[config.mk]
export PLATFORM = ihp-sg13g2
export DESIGN_NAME = memory_game_core
export DESIGN_NICKNAME = d
export VERILOG_FILES = /design/src/rtl/memory_game_core.sv
export SDC_FILE = /design/constraint.sdc
export NUM_CORES = 1
export LEC_CHECK = 0
export ABC_CLOCK_PERIOD_IN_PS = 2600
export BUFFER_PORTS_ARGS = -buffer_cell sg13g2_buf_1
export CAP_MARGIN = 20
export CORE_MARGIN = 35
export CORE_UTILIZATION = 30
export DETAILED_ROUTE_END_ITERATION = 8
export SLEW_MARGIN = 10
export SYNTH_ARGS = -nofsm -noshare
export SYNTH_HDL_FRONTEND = slang
export SYNTH_SLANG_ARGS = --single-unit
[constraint.sdc]
create_clock -name clk -period 2.6 [get_ports clk]
set_input_delay 0.52 -clock clk [delete_from_list [all_inputs] [get_ports clk]]
set_output_delay 0.52 -clock clk [all_outputs]
set_load 0.01 [all_outputs]
[src/rtl/memory_game_core.sv]
// Sequence-memory game engine: flashes a growing LFSR-derived sequence on NUM_CH LEDs and checks the player's presses.
// Optional macro INPUT_TIMEOUT_EN adds an idle timeout in the input phase.
module memory_game_core #(
    parameter int          NUM_CH        = 4,
    parameter int          MAX_LEN       = 16,
    parameter int          TICK_DIV      = 1000,
    parameter logic [15:0] LFSR_SEED     = 16'hACE1,
    parameter int          TIMEOUT_TICKS = 20
) (
    input  logic              clk,
    input  logic              reset,
    input  logic              start,
    input  logic [NUM_CH-1:0] btn,
    output logic [NUM_CH-1:0] led,
    output logic [7:0]        level,
    output logic [7:0]        disp_code,
    output logic              game_over,
    output logic              game_won
);
    localparam int CW  = $clog2(NUM_CH);
    localparam int AW  = $clog2(MAX_LEN);
    localparam int TDW = $clog2(TICK_DIV);
    localparam logic [TDW-1:0] TD_MAX = TDW'(TICK_DIV - 1);

    if (NUM_CH < 2 || NUM_CH > 16 || (NUM_CH & (NUM_CH - 1)) != 0) begin : g_bad_ch
        $error("NUM_CH must be a power of two in 2..16");
    end
    if (MAX_LEN < 2 || MAX_LEN > 255) begin : g_bad_len
        $error("MAX_LEN must be in 2..255");
    end
    if (TICK_DIV < 2 || TIMEOUT_TICKS < 1 || LFSR_SEED == 16'h0) begin : g_bad_misc
        $error("TICK_DIV >= 2, TIMEOUT_TICKS >= 1, LFSR_SEED nonzero required");
    end

    typedef enum logic [2:0] {
        S_IDLE, S_SHOW_ON, S_SHOW_OFF, S_INPUT, S_GOOD, S_END, S_WIN
    } state_t;

    state_t            state, nstate;
    logic [7:0]        idx, n_idx, n_level;
    logic [15:0]       lfsr;
    logic [TDW-1:0]    cnt;
    logic              tick, enter, half, n_half;
    logic [NUM_CH-1:0] btn_q, rise, want_oh, show_oh, n_led;
    logic [7:0]        n_disp;
    logic [CW-1:0]     seq [MAX_LEN];
    logic [CW-1:0]     cur_ch, show_ch, wdata;
    logic [AW-1:0]     waddr;
    logic              seq_we;
`ifdef INPUT_TIMEOUT_EN
    localparam int TW = $clog2(TIMEOUT_TICKS + 1);
    logic [TW-1:0]     to_cnt, n_to;
`endif

    assign tick   = (cnt == '0);
    assign rise   = btn & ~btn_q;
    assign cur_ch = seq[idx[AW-1:0]];
    assign wdata  = lfsr[CW-1:0];

    for (genvar g = 0; g < NUM_CH; g++) begin : g_dec
        assign want_oh[g] = (cur_ch == CW'(g));
        assign show_oh[g] = (show_ch == CW'(g));
    end

    always_comb begin
        nstate  = state;
        n_level = level;
        n_idx   = idx;
        n_half  = half;
        seq_we  = 1'b0;
        waddr   = level[AW-1:0];
`ifdef INPUT_TIMEOUT_EN
        n_to    = to_cnt;
`endif
        unique case (state)
            S_IDLE, S_END, S_WIN: begin
                if (start) begin
                    nstate  = S_SHOW_ON;
                    n_level = 8'd1;
                    n_idx   = 8'd0;
                    seq_we  = 1'b1;
                    waddr   = '0;
                end
            end
            S_SHOW_ON: if (tick) nstate = S_SHOW_OFF;
            S_SHOW_OFF: begin
                if (tick) begin
                    if (idx == level - 8'd1) begin
                        nstate = S_INPUT;
                        n_idx  = 8'd0;
                    end else begin
                        nstate = S_SHOW_ON;
                        n_idx  = idx + 8'd1;
                    end
                end
            end
            S_INPUT: begin
                if (rise != '0) begin
                    // exact match implies a single rising bit on the right channel
                    if (rise == want_oh) begin
                        if (idx == level - 8'd1) nstate = S_GOOD;
                        else n_idx = idx + 8'd1;
`ifdef INPUT_TIMEOUT_EN
                        n_to = '0;
`endif
                    end else begin
                        nstate = S_END;
                    end
                end
`ifdef INPUT_TIMEOUT_EN
                else if (tick) begin
                    if (to_cnt == TW'(TIMEOUT_TICKS - 1)) nstate = S_END;
                    else n_to = to_cnt + 1'b1;
                end
`endif
            end
            S_GOOD: begin
                if (tick) begin
                    if (!half) begin
                        n_half = 1'b1;
                    end else if (level == 8'(MAX_LEN)) begin
                        nstate = S_WIN;
                    end else begin
                        nstate  = S_SHOW_ON;
                        n_level = level + 8'd1;
                        n_idx   = 8'd0;
                        seq_we  = 1'b1;
                    end
                end
            end
            default: nstate = S_IDLE;
        endcase

        enter = (nstate != state);
        if (enter) begin
            n_half = 1'b0;
`ifdef INPUT_TIMEOUT_EN
            n_to   = '0;
`endif
        end

        // bypass the entry being written this cycle so the first flash is correct
        show_ch = (seq_we && waddr == n_idx[AW-1:0]) ? wdata : seq[n_idx[AW-1:0]];
        n_led   = (nstate == S_SHOW_ON) ? show_oh : '0;
        unique case (nstate)
            S_SHOW_ON, S_SHOW_OFF, S_INPUT: n_disp = n_level;
            S_GOOD:  n_disp = 8'd255;
            S_WIN:   n_disp = 8'd254;
            S_END:   n_disp = 8'd253;
            default: n_disp = 8'd0;
        endcase
    end

    always_ff @(posedge clk) begin
        if (reset) begin
            state     <= S_IDLE;
            level     <= 8'd0;
            idx       <= 8'd0;
            half      <= 1'b0;
            lfsr      <= LFSR_SEED;
            cnt       <= TD_MAX;
            btn_q     <= '0;
            led       <= '0;
            disp_code <= 8'd0;
            game_over <= 1'b0;
            game_won  <= 1'b0;
`ifdef INPUT_TIMEOUT_EN
            to_cnt    <= '0;
`endif
        end else begin
            state     <= nstate;
            level     <= n_level;
            idx       <= n_idx;
            half      <= n_half;
            lfsr      <= {lfsr[14:0], lfsr[15] ^ lfsr[13] ^ lfsr[12] ^ lfsr[10]};
            cnt       <= (enter || tick) ? TD_MAX : cnt - 1'b1;
            btn_q     <= btn;
            led       <= n_led;
            disp_code <= n_disp;
            game_over <= (nstate == S_END);
            game_won  <= (nstate == S_WIN);
`ifdef INPUT_TIMEOUT_EN
            to_cnt    <= n_to;
`endif
        end
    end

    always_ff @(posedge clk) begin
        if (!reset && seq_we) seq[waddr] <= wdata;
    end
endmodule

==> results of run 1 <==
registers in the layout, summed over array words and instances (netlist names), 3 cells and up:
name       count
state          3
btn_q          4
idx            8
seq           32
cnt           10
lfsr          16
level          8
disp_code      8
led            4
cell usage in the layout, fill, tap and decap left out, types with 19 or more instances in the layout:
cell type / count
inv_1: 24
nor2_1: 53
mux2_1: 37
nand2_1: 59
dfrbpq_1: 92
o21ai_1: 50
a21oi_1: 26
and2_1: 20
buf_1: 113
nor2b_1: 30
tiehi: 96
nand2b_1: 19
nand3_1: 19
power by group:
part	internal (mW)	switching [mW]
registers	2.02	0.0184
clock network	0.920	0.433
logic	0.0985	0.139
total	3.03	0.590
kinds of logic after synthesis:
family | synth area share
AOI/OAI and AO/OA | 0.111
xor gates and xnor gates | 0.0324
buffers and inverters | 0.0595
DFF | 0.456
muxes | 0.0965
other | 0.000704
and+or+nand+nor | 0.243
Yosys cell counts, types with 8 or more instances:
master / number
inv_1: 24
nor2_1: 54
buf_1: 26
mux2_1: 38
a221oi_1: 13
mux4_1: 8
nand3_1: 19
xnor2_1: 11
and2_1: 20
nor2b_1: 30
dfrbpq_1: 96
a21oi_1: 27
buf_4: 8
nand2b_1: 19
xor2_1: 12
or2_1: 16
nor3_1: 14
o21ai_1: 50
buf_2: 11
nor4_1: 12
a22oi_1: 11
a21o_1: 11
nand2_1: 61
stage by stage:
step / area [sq um] / hold WS, ns / cells
3_5_place_dp: 11400 / 0.252 / 789
2_1_floorplan: 11000 / 0.246 / 725
5_1_grt: 12400 / 0.269 / 826
4_1_cts: 12200 / 0.260 / 807
6_report: 12400 / 0.258 / 826
3_3_place_gp: 11400 / 0.249 / 789
routing by layer:
metal / global-route usage / up-vias / routed length [microns]
Metal1: - / 2556 / -
Metal2: 0.108 / 2199 / 11000
Metal3: 0.0617 / 219 / 8230
Metal4: 0.000849 / 6 / 1330
Metal5: 0 / - / 10
path summary, 6_finish.rpt:
check | from | to | slack [ns] | cells past startpoint
worst min-delay path | lfsr[8]$_SDFF_PP0_ | lfsr[9]$_SDFF_PP0_ | 0.26 | 1
worst max-delay path | idx[2]$_SDFF_PP0_ | led[0]$_SDFF_PP0_ | -0.003 | 17
worst min register to register | lfsr[8]$_SDFF_PP0_ | lfsr[9]$_SDFF_PP0_ | 0.26 | 1
worst max register to register | idx[2]$_SDFF_PP0_ | led[0]$_SDFF_PP0_ | -0.003 | 17
layout make-up:
cell class	count	area (sq um)	share of cell area
inverter	25	138	0.0111
multi-input combinational	460	5040	0.407
clock buffer	17	749	0.0605
tie	96	697	0.0563
sequential	96	4710	0.380
timing repair buffer	132	1050	0.0845
timing repair:
action | 4_1_cts | 5_1_grt
endpoints found under the setup margin | 4 | 8
setup buffers | 1 | 19
resized for setup | 1 | 21
gates cloned | 0 | 0
pin swaps | 1 | 17
==> flow_metrics.py, run 1 <==
metrics = {
    "sta": {
        "period_share": 1.00,
        "relSlewSlack": 0.815,
        "setup_tns_ns": -0.00326,
        "drv_fanout": 1,
        "setup_ws_ns": -0.00326,
        "max_freq_mhz": 384,
        "fin_crit_ns": 2.60,
        "tightest_slew_ns": 0.463,
        "hold_violations": 0,
        "setup_viol": 1,
        "rsz0062_at_grt": "true",
        "maxSlewViolCount": 0,
        "skew_ns": 0.00823,
    },
    "synthesis": {
        "synth_seq_cells": 96,
        "netlist_area_sq_mm": 0.0103,
        "synth_ff_type": "dfrbpq_1",
        "synth_top_area_share": 0.456,
        "yosysTopAreaCell": "dfrbpq_1",
        "yosys_warnings": 1,
        "ys_top_cells_by_area": "dfrbpq_1 46%, mux2_1 6.7%, o21ai_1 4.4%",
        "synthDistinctLibCells": 35,
        "synth-seq-area-share": 0.456,
        "avgSynthCellArea_sq_um": 16.4,
        "synthCells": 630,
    },
    "clock_tree": {
        "numCtsBuffers": 17,
        "clock_latency_ns": 0.30,
        "numClockSinks": 96,
        "clkTransAtPathRegs_ns": 0.03,
        "ctsHoldBuffers": 0,
        "cts_tree": "done",
        "h-tree-depth": 4,
        "root_buffer": "buf_8",
        "cts_buffer_depth": 2,
    },
    "floorplan": {
        "rows": 48,
        "die_height_microns": 255,
        "die_x_microns": 255,
        "die_area_sq_mm": 0.0652,
        "start_util": 0.307,
        "io_pins": 29,
        "n_tap_cell": 0,
        "design.core.area_sq_mm": 0.0336,
    },
    "finish": {
        "area_growth_pct": 20.2,
        "finish.utilization": 0.368,
        "drive_gt1_frac": 0.0678,
        "nets": 835,
        "diodes": 0,
        "fill_cells": 2121,
    },
    "pwr": {
        "p_leak_nw": 1390,
        "irDropWorstVdd_uv": 4790,
        "total_power_mw": 3.63,
        "cellPowerDensity_mw_per_mm2": 293,
    },
    "worst_setup_path": {
        "crit_arrival_ns": 2.78,
        "cpLargestDelayFamily": "compound AO/OA/AOI/OAI gates",
        "cp_max_fo": 8,
        "path_class": "flop to flop",
        "cp_cell_sequence": "buf_8 > mux2_1 > mux4_1 > and4_1 > or4_1 > a221oi_1 > buf_2 > nor4_1 > a221oi_1 > buf_4 > buf_1 > nand2b_1 > o21ai_1 > a221oi_1 > buf_2 > a21o_1 > and3_1",
        "start_kind": "flop",
        "crit_buf_inv": 5,
        "slowest_stage": "mux4_1",
        "required_ns": 2.78,
        "max_stage_delay_ns": 0.25,
        "end_kind": "flop",
        "critPathMostFrequentCell": "a221oi_1",
    },
    "route": {
        "antenna_left": 0,
        "dr.first_iter.drc_count": 282,
        "wire_per_inst_microns": 24.9,
        "first_pass_iters": 5,
        "avgViaCountPerCell": 6.03,
        "drc": 0,
        "routed_wl_mm": 20.6,
        "vias": 4980,
    },
    "min_path": {
        "hold_path_class": "flop to flop",
    },
    "run": {
        "max_cap_viol_count": 0,
    },
    "outcome": {
        "violations": "max-fanout violations, negative setup slack",
        "status": "complete, but fails checks",
    },
    "global_route": {
        "grt_antenna_before_repair": 0,
        "grt.total_usage": 0.0415,
        "grt_remaining_overflow": 0,
        "grt_pass1_wl_mm": 31.8,
        "grt_max_degree": 17,
        "grt_pass1_vias": 4809,
    },
    "placement": {
        "place_congestion": 0.475,
        "numPortBuffers": 28,
        "post-dp-hpwl_mm": 16.3,
        "place_ws_ns": -0.0523,
    },
}
(Power assumes the default switching activity.)
==> run 2: changes to the inputs <==
--- a/config.mk
+++ b/config.mk
@@ -11,6 +11,7 @@
 export CORE_MARGIN = 35
 export CORE_UTILIZATION = 30
 export DETAILED_ROUTE_END_ITERATION = 8
+export SETUP_SLACK_MARGIN = 0.3
 export SLEW_MARGIN = 10
 export SYNTH_ARGS = -nofsm -noshare
 export SYNTH_HDL_FRONTEND = slang
==> constraint.sdc (replaced) <==
create_clock -name clk -period 2.6 [get_ports clk]
set_input_delay 0.52 -clock clk [delete_from_list [all_inputs] [get_ports clk]]
set_output_delay 0.52 -clock clk [all_outputs]
set_load 0.05 [all_outputs]
==> flow_metrics.py, run 2 (synthesis gave the netlist of run 1 again) <==
metrics = {
    "global_route": {
        "grt_pass1_vias": 4788,
        "grt_antenna_before_repair": 0,
        "grt_remaining_overflow": 0,
        "grt_max_degree": 17,
        "grt.total_usage": 0.0418,
        "grt_pass1_wl_mm": 31.7,
    },
    "worst_setup_path": {
        "cp-startpoint": "idx[2]$_SDFF_PP0_",
        "cp_max_fo": 8,
        "r2r-start": "idx[2]$_SDFF_PP0_",
        "cp_cell_sequence": "buf_8 > mux2_1 > mux4_1 > and4_1 > or4_1 > a221oi_1 > buf_1 > nor2_2 > a221oi_1 > buf_1 > buf_2 > a21o_1 > a221oi_1 > buf_2 > buf_2 > nand2_1 > o21ai_1 > buf_1 > nor4_2",
        "slowest_stage": "mux4_1",
        "start_kind": "flop",
        "required_ns": 2.77,
        "max_stage_delay_ns": 0.27,
        "path_class": "flop to flop",
        "r2r_end": "led[1]$_SDFF_PP0_",
        "critPathCapture": "led[1]$_SDFF_PP0_",
        "end_kind": "flop",
        "worst-r2r-cell-count": 19,
        "reg2reg_setup_slack_ns": -0.02,
        "crit_arrival_ns": 2.79,
    },
    "finish": {
        "final_common_cell": "buf_1",
        "regMostFlops": "seq",
        "drive_gt1_frac": 0.0621,
        "largest_reg_flops": 32,
        "diodes": 0,
        "reg.largest.list": "seq x32, lfsr x16, cnt x10",
        "area_growth_pct": 19.5,
        "final_cell_mix": "113 x buf_1, 96 x tiehi, 91 x dfrbpq_1",
        "seq_area_sq_mm": 0.00471,
        "layout.cells.non_filler": 821,
        "multi_input_area_sq_mm": 0.00503,
        "fill_cells": 2158,
        "nets": 815,
    },
    "sta": {
        "rsz0062_at_grt": "true",
        "skew_ns": 0.0125,
        "drv_fanout": 1,
        "whs_ns": 0.259,
        "setup_tns_ns": -0.0179,
        "tightest_slew_ns": 0.395,
        "hold_violations": 0,
        "max_freq_mhz": 382,
        "period_share": 1.01,
        "fin_crit_ns": 2.62,
        "setup_viol": 1,
        "maxSlewViolCount": 0,
        "relSlewSlack": 0.843,
        "setup_ws_ns": -0.0179,
    },
    "clock_tree": {
        "ctsHoldBuffers": 0,
        "clkTransAtPathRegs_ns": 0.03,
        "cts_tree": "done",
        "numClockSinks": 96,
        "clock_latency_ns": 0.31,
        "root_buffer": "buf_8",
        "h-tree-depth": 4,
        "cts_buffer_depth": 2,
        "numCtsBuffers": 17,
    },
    "floorplan": {
        "die_x_microns": 255,
        "start_util": 0.307,
        "rows": 48,
        "design.core.area_sq_mm": 0.0336,
        "die_area_sq_mm": 0.0652,
        "n_tap_cell": 0,
        "io_pins": 29,
        "die_height_microns": 255,
    },
    "run": {
        "max_cap_viol_count": 0,
    },
    "route": {
        "vias": 4773,
        "wl_metal2_mm": 10.9,
        "first_pass_iters": 4,
        "dr.first_iter.drc_count": 312,
        "avgViaCountPerCell": 5.81,
        "wire_per_inst_microns": 24.4,
        "antenna_left": 0,
        "route.metal3.wl_mm": 8.53,
        "routed_wl_mm": 20.1,
        "metal4_length_microns": 664,
        "drc": 0,
    },
    "pwr": {
        "total_power_mw": 3.73,
        "irDropWorstVdd_uv": 6050,
        "cellPowerDensity_mw_per_mm2": 302,
        "p_leak_nw": 1380,
    },
    "outcome": {
        "violations": "max-fanout violations, negative setup slack",
        "status": "complete, but fails checks",
    },
    "placement": {
        "numPortBuffers": 28,
        "place_ws_ns": -0.115,
        "place_congestion": 0.484,
        "dpl.cell_count": 776,
        "post-dp-hpwl_mm": 16.1,
    },
    "min_path": {
        "hold_path_class": "flop to flop",
    },
}
[run 2: stage by stage]
step | util | area [sq um]
after floorplan | - | 11000
final | 0.367 | 12300
after global routing | 0.367 | 12300
after global placement | 0.336 | 11300
after CTS | 0.364 | 12300
after detailed placement | 0.336 | 11300
[run 2: what timing repair did]
| item | in CTS | in global routing |
|---|---|---|
| gates resized for setup | 8 | 7 |
| endpoints found under the setup margin | 9 | 27 |
| pin swaps | 12 | 4 |
| setup buffers | 9 | 4 |
| hold endpoints to repair | 0 | 0 |
[run 2: per-layer routing]
layer   up-vias  part of all wire  GRT usage
Metal1     2539                 -          -
Metal2     2121              0.54      0.105
Metal3      113              0.43     0.0652
Metal4        0             0.033   0.000980
Metal5        -                 0          0
[run 2: worst min path at each step]
stage / startpoint / end / slack (ns) / cells after the start
finish: lfsr[7]$_SDFF_PP1_ / lfsr[8]$_SDFF_PP0_ / 0.26 / 1
global route: lfsr[7]$_SDFF_PP1_ / lfsr[8]$_SDFF_PP0_ / 0.25 / 1
CTS: lfsr[7]$_SDFF_PP1_ / lfsr[8]$_SDFF_PP0_ / 0.25 / 1
detailed placement: lfsr[3]$_SDFF_PP0_ / lfsr[4]$_SDFF_PP0_ / 0.25 / 1
global placement: lfsr[8]$_SDFF_PP0_ / lfsr[9]$_SDFF_PP0_ / 0.25 / 1
floorplan: lfsr[11]$_SDFF_PP1_ / lfsr[12]$_SDFF_PP0_ / 0.25 / 1
[run 2: power breakdown]
part,switching (mW),internal (mW)
clock,0.463,0.986
combinational,0.147,0.0932
sequential,0.0195,2.02
[run 2: layout make-up]
cell class,instances,area share
Clock buffer,32,0.0697
Inverter,25,0.0112
Multi-Input combinational cell,460,0.408
Sequential cell,96,0.382
Tie cell,96,0.0565
Timing Repair Buffer,112,0.0720
[run 2: critical path, delay by kind of cell (launching register included)]
family	cells	cell delay, ns
compound gates	5	0.64
mux	2	0.43
buf+inv	7	0.69
flops	1	0.19
simple gates	5	0.53
